`src/rtl/fetch_pc_unit.sv`:
```
// IF-stage program counter with ID/EXE PC tracking, misprediction redirect/flush
// and saturating branch and misprediction statistics counters.
module fetch_pc_unit #(
    parameter int              PC_W     = 10,
    parameter logic [PC_W-1:0] RESET_PC = 10'h000,
    parameter int              CNT_W    = 16
) (
    input  logic              CLK,
    input  logic              rst,
    input  logic              stall,
    input  logic              if_prediction,
    input  logic [PC_W-1:0]   if_PBT,
    input  logic [1:0]        exe_correction,
    input  logic [PC_W-1:0]   exe_PBT,
    input  logic [PC_W-1:0]   exe_CNI,
    input  logic              exe_is_branch,
    output logic [PC_W-1:0]   if_PC,
    output logic [PC_W-1:0]   id_PC,
    output logic              id_valid,
    output logic [PC_W-1:0]   exe_PC,
    output logic              exe_valid,
    output logic              flush,
    output logic [CNT_W-1:0]  br_count,
    output logic [CNT_W-1:0]  mispred_count
);

    logic            corr;
    logic            br_seen;
    logic [PC_W-1:0] next_pc;

    assign corr    = exe_valid & exe_correction[1];
    assign flush   = corr;
    assign br_seen = exe_valid & exe_is_branch;

    // A qualifying correction outranks the stall so a redirect can never be dropped.
    always_comb begin
        next_pc = if_PC + 1'b1;
        if (corr)
            next_pc = exe_correction[0] ? exe_PBT : exe_CNI;
        else if (stall)
            next_pc = if_PC;
        else if (if_prediction)
            next_pc = if_PBT;
    end

    always_ff @(posedge CLK) begin
        if (rst) begin
            if_PC     <= RESET_PC;
            id_PC     <= '0;
            id_valid  <= 1'b0;
            exe_PC    <= '0;
            exe_valid <= 1'b0;
        end else begin
            if_PC <= next_pc;
            if (corr) begin
                id_PC     <= if_PC;
                id_valid  <= 1'b0;
                exe_PC    <= id_PC;
                exe_valid <= 1'b0;
            end else if (stall) begin
                exe_PC    <= id_PC;
                exe_valid <= 1'b0;
            end else begin
                id_PC     <= if_PC;
                id_valid  <= 1'b1;
                exe_PC    <= id_PC;
                exe_valid <= id_valid;
            end
        end
    end

    // Statistics counters stick at all-ones instead of wrapping.
    always_ff @(posedge CLK) begin
        if (rst) begin
            br_count      <= '0;
            mispred_count <= '0;
        end else begin
            if (br_seen && (br_count != {CNT_W{1'b1}}))
                br_count <= br_count + 1'b1;
            if (corr && (mispred_count != {CNT_W{1'b1}}))
                mispred_count <= mispred_count + 1'b1;
        end
    end

endmodule

```
`config.mk`:
```
export PLATFORM = ihp-sg13g2
export DESIGN_NAME = fetch_pc_unit
export DESIGN_NICKNAME = d
export VERILOG_FILES = /design/src/rtl/fetch_pc_unit.sv
export SDC_FILE = /design/constraint.sdc
export NUM_CORES = 1
export LEC_CHECK = 0
export ABC_AREA = 1
export ABC_CLOCK_PERIOD_IN_PS = 2400
export BUFFER_PORTS_ARGS = -buffer_cell sg13g2_buf_2
export CELL_PAD_IN_SITES_DETAIL_PLACEMENT = 1
export CELL_PAD_IN_SITES_GLOBAL_PLACEMENT = 1
export CORE_ASPECT_RATIO = 0.6
export CORE_MARGIN = 24
export CORE_UTILIZATION = 44
export DETAILED_ROUTE_END_ITERATION = 7
export GPL_TIMING_DRIVEN = 0
export MAX_ROUTING_LAYER = Metal4
export PLACE_DENSITY_LB_ADDON = 0.3
export SYNTH_ARGS = -nofsm -noshare
export SYNTH_HDL_FRONTEND = slang
export SYNTH_SLANG_ARGS = --single-unit
```
`constraint.sdc`:
```
create_clock -name CLK -period 2.4 [get_ports CLK]
set_input_delay 0.48 -clock CLK [delete_from_list [all_inputs] [get_ports CLK]]
set_output_delay 0.48 -clock CLK [all_outputs]
set_load 0.05 [all_outputs]
```
== Word level (Yosys, flattened, before mapping) ==
Index checks and enable logic that the tools add are counted.
Word-level totals
  flip-flop bits (word level): 64
  bits in latches: 0
  bits in writable memories: 0
  memory bits (read-only): 0
  input port bits: 37
  output and inout bits: 65
  word-level logic and storage cells: 25
  memories kept: 0
Operators by class
  $add $sub $neg: 3
  multipliers: 0
  div/mod/pow operators: 0
  magnitude comparators: 0
  eq/ne operators: 3
  shift-type cells: 0
  mux-type cells: 6
  bitwise operators: 2
  reductions and logical operators: 4
Operators by type and width (count)
  $mux 10: 6
  $add 16x1->16 const B: 2
  $ne 16x16->1 const B: 2
  $add 10x1->10 const B: 1
  $reduce_or 3->1: 1
  $and 1x1->1: 2
  $logic_and 1x1->1: 2
  $ne 2x1->1 const B: 1
  $reduce_or 2->1: 1

== Logic depth before layout (Yosys ltp) ==
Gate-level depths: netlist of run 1.
  word-level depth: 4
  gate-level depth with buffers: 13
  depth with buffers taken out: 13

== Least setup slack after synthesis of run 1 ==
Ideal clock, no wire load.
  path type: register -> register
  from: register mispred_count[1]
  to: register mispred_count[10]
  setup time: 125 ps
  arrival: 1686 ps
  data required time: 2275 ps
  path slack: 588 ps
  cell stages (with the launch flop): 13
  path buffers: 2
  period minus slack after synthesis: 1812 ps
  cell sequence: dfrbpq_1 -> nand2_2 -> nor3_2 -> nand4_1 -> nor3_2 -> nand3_1 -> nor3_2 -> nand3_1 -> buf_4 -> nand2_2 -> buf_8 -> nand2_2 -> a21oi_2
Between the ends
  cells in the longest elaborated chain, start to end: 2
  elaborated cells on any way between the ends: 3
  those cells by class: 1 x add/sub; 1 x eq/ne; 1 x reduce/logical
Ends and longest elaborated chain
  start, declared: RTL line 24  | output logic [CNT_W-1:0] mispred_count
  start signal, assigned: RTL line 81  | mispred_count <= mispred_count + 1'b1;
  branches (longest 2 deep; another with $add 16x1->16)
Parallel ways; which one is timed is not known.
A chain may end at the register's enable or synchronous reset.

== Worst setup path after layout of run 1 ==
  from: input exe_correction[1]
  to: output flush
Between the ends
  cells in the longest elaborated chain, start to end: 1
Ends and longest elaborated chain
  start, declared: RTL line 13  | input logic [1:0] exe_correction,
  $and 1x1->1: RTL line 31  | assign corr = exe_valid & exe_correction[1];
  end, declared: RTL line 22  | output logic flush,
No other way between the ends.

==> results of run 1 <==
==> synthesized netlist by cell type (2+ instances only) <==
master | count | area share (%)
a221oi_1 | 5 | 1.2
inv_1 | 55 | 4.9
xnor2_1 | 10 | 2.4
a21o_1 | 5 | 1.0
nand2_1 | 46 | 5.5
buf_1 | 14 | 1.7
a21oi_1 | 46 | 6.9
mux2_1 | 4 | 1.2
nor2_2 | 5 | 0.89
nor2b_1 | 10 | 1.5
nand2b_1 | 6 | 0.89
nand2_2 | 6 | 1.1
nand3_1 | 18 | 2.7
nand4_1 | 3 | 0.54
a21oi_2 | 5 | 1.2
dfrbpq_1 | 64 | 52
o21ai_1 | 38 | 5.7
nor3_2 | 4 | 1.1
nor2_1 | 29 | 3.5
buf_2 | 2 | 0.30
nor3_1 | 18 | 2.7
==> critical path: cells and delay by family <==
kind / cells / cell delay, ns
buffers and inverters: 9 / 1.23
and+or+nand+nor: 1 / 0.08
==> area by class of cell <==
type / instances / share of cell area [%]
Sequential cell: 64 / 37.1
Multi-Input combinational cell: 263 / 29.4
Tie cell: 64 / 5.50
Clock buffer: 17 / 8.88
Timing Repair Buffer: 130 / 13.6
Buffer: 18 / 1.87
Inverter: 56 / 3.68
==> per-stage QoR <==
step	area, um^2	utilization (%)	setup TNS [ns]	setup WS [ns]
CTS	8360	63.4	0	0.0122
finish	8440	64.0	0	0.150
floorplan	6540	-	0	0.588
global route	8440	64.0	0	0.0187
detailed placement	7590	57.5	-2.07	-0.273
global placement	7450	56.5	0	0.302
==> layer usage <==
layer / global-route usage (%) / share of wire, % / vias to the layer above
Metal3: 14.1 / 46 / 37
Metal5: - / 0 / -
Metal2: 20.3 / 53 / 1571
Metal1: - / - / 1735
Metal4: 0 / 0.88 / 0
==> what timing repair did <==
item                                    4_1_cts  5_1_grt
pin swaps                                     2        4
gates resized for setup                       2        6
setup buffers                                 3        8
cloned                                        0        0
endpoints found under the setup margin        9       10
hold buffers                                  0        0
==> power groups by stage <==
stage,logic [mW],registers [mW],clock network [mW]
finish,0.242,1.51,1.38
global route,0.263,1.51,1.44
CTS,0.240,1.51,1.39
detailed placement,0.237,1.52,0
global placement,0.223,1.52,0
floorplan,0.0853,1.58,0
==> flip-flops by register name (all words and copies together) (netlist names) <==
name	cells
br_count	16
exe_PC	10
exe_valid	1
id_PC	10
id_valid	1
if_PC	10
mispred_count	16
==> worst max path at each step <==
stage                                 start                 to  cells past startpoint
after CTS                  mispred_count[1]  mispred_count[12]                     16
after floorplan            mispred_count[1]  mispred_count[10]                     12
after detailed placement   mispred_count[1]  mispred_count[12]                     15
after global placement    exe_correction[1]              flush                      7
after global routing       mispred_count[1]  mispred_count[12]                     16
final                     exe_correction[1]              flush                     10
==> cells by family after synthesis <==
group           after synthesis  synth area share [%]
compound gates              100                  16.1
xor+xnor                     10                  2.39
buf+inv                      74                  7.63
flops                        64                  51.5
other cells                   1                 0.119
simple gates                149                  21.0
mux                           4                  1.19
==> results.json, run 1 <==
{
  "status": "complete, but fails checks",
  "violations": "fanout limit",
  "endpoint_kind": "output pin",
  "avgSynthCellArea_um2": 15.1,
  "start_kind": "primary input",
  "final_cells": 612,
  "regArea_um2": 3140,
  "grt_pass1_wl_um": 26100,
  "post-route-period-util_pct": 93.7,
  "place_inst": 584,
  "drtPass1Iterations": 4,
  "max-vdd-ir-drop_uv": 7640,
  "path_max_fanout": 8,
  "reg2reg_slack_ns": 0.24,
  "slew_headroom_pct": 88.4,
  "layout_min_cycle_time_ns": 2.25,
  "max_stage_delay_ns": 0.20,
  "cts_made_buffers": 17,
  "hold_viol_final": 0,
  "numPortBuffers": 100,
  "grt_remaining_overflow": 0,
  "vias_per_cell": 5.46,
  "hp-start": "id_PC[7]",
  "area_growth_pct": 38.7,
  "core_area_um2": 13200,
  "ys_seq_area_share_pct": 51.5,
  "wl_um": 17400,
  "p_sw_share_pct": 18.1,
  "multiInputGateArea_um2": 2480,
  "leakagePower_nw": 278,
  "gp_congestion": 0.656,
  "tap_cells": 0,
  "grt_max_degree": 17,
  "r2r_cells": 16,
  "layout-drive-gt1-share_pct": 24.3,
  "ys_types": 30,
  "power.total_mw": 3.13,
  "drv_fanout": 1,
  "ys.flop_type": "dfrbpq_1",
  "chipHeight_um": 139,
  "hold_ws_ns": 0.286,
  "cts_buffer_depth": 2,
  "worstMarginPinSlew_ns": 0.292,
  "critical_path.cell_chain": "buf_2 > nand2_1 > buf_2 > buf_1 > inv_4 > buf_1 > buf_2 > buf_1 > buf_2 > buf_2",
  "holdPathStages": 1,
  "power.density_nw_per_um2": 370,
  "layout.nets": 651,
  "ys_warn_count": 1,
  "pin_count": 102,
  "cts_tree": "done",
  "hold_end": "exe_PC[7]",
  "drc_errors": 0,
  "power_switching_uw": 567,
  "pwr-share-comb_pct": 7.8,
  "via_count": 3343,
  "wire_per_inst_um": 28.4,
  "critPathRequiredTime_ns": 1.92,
  "grt_pass1_vias": 3592,
  "critical_path_class": "in -> out",
  "hold_path.class": "reg -> reg",
  "die_x_um": 200,
  "max_freq_mhz": 444,
  "route.layer.metal2.wl_um": 9170,
  "worstPathArrival_ns": 1.77,
  "initial_core_util_pct": 46.1,
  "reg2reg_from": "mispred_count[1]",
  "rsz0062_at_grt": "no",
  "antenna_found_initial": 0,
  "hpwl_um": 13800,
  "fill_cells": 936,
  "die_area_um2": 27800,
  "mostFrequentLayoutCells": "buf_2 (106), dfrbpq_1 (64), tiehi (64)",
  "path_clk_slew_ns": 0.03,
  "cp_slowest_cell": "buf_1",
  "netlist_instances": 402,
  "skew_ns": 0.00459,
  "slew_viol_final": 0,
  "cts_root_buf": "buf_8",
  "clk_latency_ns": 0.29,
  "syn-cell-area_um2": 6090,
  "clkPwrFrac_pct": 44.0,
  "drv_cap": 0,
  "cts_sinks": 64,
  "final_common_cell": "buf_2",
  "ant_nets": 0,
  "track_usage_pct": 11.7,
  "htreeDepth": 4,
  "metal3_length_um": 8070,
  "cpMostUsedCell": "buf_2",
  "worstReg2RegEnd": "mispred_count[12]",
  "drt_iter0_drc": 167,
  "seq_power_share_pct": 48.3,
  "setup_viol": 0,
  "n_antenna_cell": 0,
  "fp-row-count": 23,
  "ys_ff_latch": 64,
  "wl_metal4_um": 153,
  "intPower_mw": 2.56
}
No activity file was read; power rests on OpenSTA's default activity.
==> inputs of run 2 (changes only) <==
--- a/config.mk
+++ b/config.mk
@@ -15,7 +15,6 @@
 export CORE_UTILIZATION = 44
 export DETAILED_ROUTE_END_ITERATION = 7
 export GPL_TIMING_DRIVEN = 0
-export MAX_ROUTING_LAYER = Metal4
 export PLACE_DENSITY_LB_ADDON = 0.3
 export SYNTH_ARGS = -nofsm -noshare
 export SYNTH_HDL_FRONTEND = slang
==> results.json, run 2 (synthesis results as in run 1) <==
{
  "status": "complete, but fails checks",
  "violations": "fanout limit",
  "cts_buffer_depth": 2,
  "grt_remaining_overflow": 0,
  "place_inst": 584,
  "start_kind": "primary input",
  "drtPass1Iterations": 4,
  "die_area_um2": 27800,
  "hold_path.class": "reg -> reg",
  "tap_cells": 0,
  "clk_latency_ns": 0.29,
  "die_x_um": 200,
  "drv_cap": 0,
  "slew_headroom_pct": 88.8,
  "mostFrequentLayoutCells": "buf_2 (106), dfrbpq_1 (64), tiehi (64)",
  "critical_path.cell_chain": "buf_2 > nand2_1 > buf_2 > buf_1 > inv_4 > buf_1 > buf_2 > buf_1 > buf_2 > buf_2",
  "path_clk_slew_ns": 0.03,
  "fin_tns_setup_ns": 0,
  "critPathRequiredTime_ns": 1.92,
  "layout.nets": 651,
  "cts_made_buffers": 17,
  "wl_um": 17300,
  "cts_root_buf": "buf_8",
  "antenna_found_initial": 0,
  "grt_pass1_wl_um": 26000,
  "drv_fanout": 1,
  "htreeDepth": 4,
  "cts_hold_buf": 0,
  "track_usage_pct": 8.45,
  "via_count": 3348,
  "gp_congestion": 0.528,
  "grt_max_degree": 17,
  "max_freq_mhz": 448,
  "vias_per_cell": 5.47,
  "leakagePower_nw": 278,
  "final_common_cell": "buf_2",
  "place_ws_ns": -0.273,
  "grt_pass1_vias": 3574,
  "layout-drive-gt1-share_pct": 24.3,
  "top_regs": "br_count x16, mispred_count x16",
  "initial_core_util_pct": 46.1,
  "multiInputGateArea_um2": 2480,
  "wire_per_inst_um": 28.3,
  "power.total_mw": 3.13,
  "max_stage_delay_ns": 0.19,
  "layout_setup_ws_ns": 0.166,
  "setup_viol": 0,
  "final_util_pct": 64.0,
  "n_antenna_cell": 0,
  "reg2reg_from": "mispred_count[1]",
  "core_area_um2": 13200,
  "critical_path_class": "in -> out",
  "final_cells": 612,
  "holdPathStages": 1,
  "regArea_um2": 3140,
  "path_buf_inv": 9,
  "area_growth_pct": 38.7,
  "cts_tree": "done",
  "ant_nets": 0,
  "cp_slowest_cell": "buf_1",
  "max-vdd-ir-drop_uv": 7660,
  "worstPathArrival_ns": 1.75,
  "reg2reg_slack_ns": 0.23,
  "r2r_cells": 16,
  "chipHeight_um": 139,
  "drc_errors": 0,
  "skew_ns": 0.00642,
  "worstMarginPinSlew_ns": 0.280,
  "hpwl_um": 13800,
  "slew_viol_final": 0,
  "post-route-period-util_pct": 93.1,
  "cpMostUsedCell": "buf_2",
  "hp-start": "id_PC[7]",
  "numPortBuffers": 100,
  "cp.depth": 10,
  "path_delay_family": "buffers and inverters",
  "pin_count": 102,
  "path_max_fanout": 8,
  "endpoint_kind": "output pin",
  "hold_viol_final": 0,
  "drt_iter0_drc": 183,
  "layout_min_cycle_time_ns": 2.23,
  "worstReg2RegEnd": "mispred_count[12]",
  "cts_sinks": 64,
  "hold_end": "exe_PC[7]",
  "fp-row-count": 23,
  "rsz0062_at_grt": "no",
  "power.density_nw_per_um2": 370,
  "fill_cells": 936
}
[run 2: stage by stage]
| stage | hold slack [ns] | area (um^2) |
|---|---|---|
| 2_1_floorplan | 0.415 | 6540 |
| 3_3_place_gp | 0.282 | 7450 |
| 3_5_place_dp | 0.285 | 7590 |
| 4_1_cts | 0.289 | 8360 |
| 5_1_grt | 0.295 | 8440 |
| 6_report | 0.286 | 8440 |
[run 2: area by class of cell]
| type | instances | area share [%] |
|---|---|---|
| sequential | 64 | 37.1 |
| multi-input combinational | 263 | 29.4 |
| timing repair buffer | 130 | 13.6 |
| clock buffer | 17 | 8.88 |
| tie | 64 | 5.50 |
| inverter | 56 | 3.68 |
| buffer | 18 | 1.87 |
[run 2: worst max path at each step]
stage	from	endpoint
after detailed placement	mispred_count[1]	mispred_count[12]
after global placement	exe_correction[1]	flush
after CTS	mispred_count[1]	mispred_count[12]
final	exe_correction[1]	flush
after global routing	mispred_count[1]	mispred_count[12]
after floorplan	mispred_count[1]	mispred_count[10]
[run 2: timing repair]
| item | CTS | global route |
|---|---|---|
| gates resized for setup | 2 | 6 |
| setup buffers | 3 | 8 |
| pin swaps | 2 | 4 |
| endpoints found under the setup margin | 9 | 11 |
[run 2: where the power goes]
group          internal, mW  switching, mW
Clock                 0.995          0.379
Sequential             1.49         0.0194
Combinational        0.0755          0.166
Total                  2.56          0.564
[run 2: routing by layer]
layer / track usage (%) / wire length, um / vias up
Metal3: 14.0 / 8040 / 57
Metal1: - / - / 1735
Metal2: 20.5 / 9000 / 1556
Metal4: 0 / 270 / 0
Metal5: 0 / 0 / -
==> inputs of run 3 (changes only) <==
--- a/config.mk
+++ b/config.mk
@@ -5,14 +5,13 @@
 export SDC_FILE = /design/constraint.sdc
 export NUM_CORES = 1
 export LEC_CHECK = 0
-export ABC_AREA = 1
 export ABC_CLOCK_PERIOD_IN_PS = 2400
 export BUFFER_PORTS_ARGS = -buffer_cell sg13g2_buf_2
 export CELL_PAD_IN_SITES_DETAIL_PLACEMENT = 1
 export CELL_PAD_IN_SITES_GLOBAL_PLACEMENT = 1
 export CORE_ASPECT_RATIO = 0.6
 export CORE_MARGIN = 24
-export CORE_UTILIZATION = 44
+export CORE_UTILIZATION = 45
 export DETAILED_ROUTE_END_ITERATION = 7
 export GPL_TIMING_DRIVEN = 0
 export PLACE_DENSITY_LB_ADDON = 0.3
==> results.json, run 3 <==
{
  "slew_viol_final": 0,
  "top_regs": "br_count x16, mispred_count x16",
  "max_stage_delay_ns": 0.26,
  "die_area_um2": 28100,
  "gp_congestion": 0.541,
  "hpwl_um": 14300,
  "n_antenna_cell": 0,
  "route.layer.metal2.wl_um": 9680,
  "worstMarginPinSlew_ns": 0.492,
  "vias_per_cell": 5.98,
  "synth_top_area_cell": "dfrbpq_1",
  "chipHeight_um": 140,
  "reg2reg_slack_ns": 0.84,
  "power.total_mw": 3.08,
  "hold_path.class": "reg -> reg",
  "dr.max_layer_used": "Metal4",
  "cts_made_buffers": 17,
  "cts_hold_buf": 0,
  "start_kind": "flop",
  "cts_buffer_depth": 2,
  "fill_cells": 914,
  "cp_slowest_cell": "dfrbpq_1",
  "rsz0062_at_grt": "no",
  "metal3_length_um": 8440,
  "setup_viol": 0,
  "drv_cap": 0,
  "critPathRequiredTime_ns": 1.92,
  "synth.area.top_cells": "dfrbpq_1 (50%), a21oi_1 (5.5%), nand2_1 (4.7%)",
  "ys_warn_count": 1,
  "violations": "fanout limit",
  "endpoint_kind": "output pin",
  "max-vdd-ir-drop_uv": 5810,
  "hold_viol_final": 0,
  "layout-drive-gt1-share_pct": 20.2,
  "critical_path_class": "reg -> out",
  "netlist_instances": 398,
  "layout.nets": 638,
  "leakagePower_nw": 277,
  "post-route-period-util_pct": 81.0,
  "ys.flop_type": "dfrbpq_1",
  "skew_ns": 0.0126,
  "grt_max_degree": 17,
  "finalInstanceArea_um2": 8580,
  "numPortBuffers": 99,
  "tap_cells": 0,
  "grt_pass1_wl_um": 28000,
  "wire_per_inst_um": 31.1,
  "cpMostUsedCell": "buf_1",
  "layout_min_cycle_time_ns": 1.94,
  "synth_top_area_share_pct": 49.7,
  "ctsResizeCount": 0,
  "dpl_cell_area_um2": 7830,
  "die_x_um": 201,
  "final_common_cell": "buf_2",
  "power.density_nw_per_um2": 360,
  "htreeDepth": 4,
  "mostFrequentLayoutCells": "buf_2 (99), dfrbpq_1 (64), tiehi (64)",
  "slew_headroom_pct": 80.4,
  "max_freq_mhz": 515,
  "path_clk_slew_ns": 0.03,
  "fp-row-count": 23,
  "drtPass1Iterations": 4,
  "via_count": 3584,
  "ant_nets": 0,
  "area_growth_pct": 35.9,
  "cts_tree": "done",
  "ys_ff_latch": 64,
  "post-cts-setup-buffers": 0,
  "drt_iter0_drc": 298,
  "drc_errors": 0,
  "wl_metal4_um": 515,
  "syn-cell-area_um2": 6310,
  "avgSynthCellArea_um2": 15.9,
  "synth_commonest_cells": "dfrbpq_1 (64), nand2_1 (41), a21oi_1 (38), o21ai_1 (29), nor2_1 (28)",
  "track_usage_pct": 9.00,
  "worstPathArrival_ns": 1.46,
  "synth_most_common_cell": "dfrbpq_1",
  "pin_count": 102,
  "ys_types": 28,
  "fin_tns_setup_ns": 0,
  "grt_remaining_overflow": 0,
  "status": "complete, but fails checks",
  "critical_path.cell_chain": "nand2_1 > inv_1 > buf_1 > buf_1 > buf_2",
  "grt_pass1_vias": 3774,
  "ys_seq_area_share_pct": 49.7,
  "initial_core_util_pct": 47.6,
  "cts_root_buf": "buf_8",
  "antenna_found_initial": 0,
  "path_max_fanout": 8,
  "cts_sinks": 64,
  "wl_um": 18600,
  "drv_fanout": 1,
  "clk_latency_ns": 0.30,
  "core_area_um2": 13300
}
## run 3: cell types whose count changed after synthesis, sizes merged, moves of 9 or more
cell	previous run	this run
inv	56	22
nor2b	11	26
a21oi	51	38
mux2	4	16
nand2	52	41
xnor2	10	0
nor4	1	10
o21ai	38	29
## run 3: critical path, delay by kind of cell (launching register included)
| family | cells | cell delay (ns) |
|---|---|---|
| AND/OR/NAND/NOR | 1 | 0.14 |
| buffers and inverters | 4 | 0.77 |
| flip-flops | 1 | 0.26 |
## run 3: worst paths after layout
kind / from / endpoint / depth (start not counted)
max reg2reg: exe_valid / mispred_count[14] / 6
min reg2reg: id_PC[5] / exe_PC[5] / 1
max: exe_valid / flush / 5
min: id_PC[5] / exe_PC[5] / 1
## run 3: kinds of logic (layout without fill, tap and decap cells)
kind of cell,after synthesis,count (layout),synth area share (%)
and+or+nand+nor,192,192,28.3
AOI/OAI and AO/OA,80,80,12.6
DFF,64,64,49.7
buffers and inverters,44,182,4.54
muxes,16,16,4.63
other,1,64,0.115
xor gates and xnor gates,1,1,0.230
## run 3: metal layers
layer   track usage [%]  up-vias
Metal5                0        -
Metal2             21.9     1689
Metal1                -     1794
Metal4            0.158        0
Metal3             14.7      101
## run 3: power by group
part	internal, mW	switching [mW]
Clock	0.995	0.390
Combinational	0.0674	0.137
Sequential	1.48	0.0180
Total	2.54	0.545
## run 3: layout make-up
| class | instances | area (um^2) | area share [%] |
|---|---|---|---|
| timing repair buffer | 121 | 1060 | 12.3 |
| sequential | 64 | 3140 | 36.5 |
| inverter | 22 | 120 | 1.40 |
| multi-input combinational | 289 | 2880 | 33.6 |
| clock buffer | 17 | 749 | 8.74 |
| buffer | 22 | 167 | 1.95 |
| tie | 64 | 464 | 5.41 |
## run 3: per-stage QoR
| stage | worst slack [ns] | std cells | utilization (%) | hold WS [ns] |
|---|---|---|---|---|
| floorplan | 0.938 | 461 | - | 0.421 |
| global placement | 0.616 | 560 | 57.8 | 0.274 |
| detailed placement | 0.524 | 582 | 59.0 | 0.279 |
| CTS | 0.444 | 599 | 64.6 | 0.290 |
| global route | 0.317 | 599 | 64.6 | 0.283 |
| finish | 0.457 | 599 | 64.6 | 0.287 |
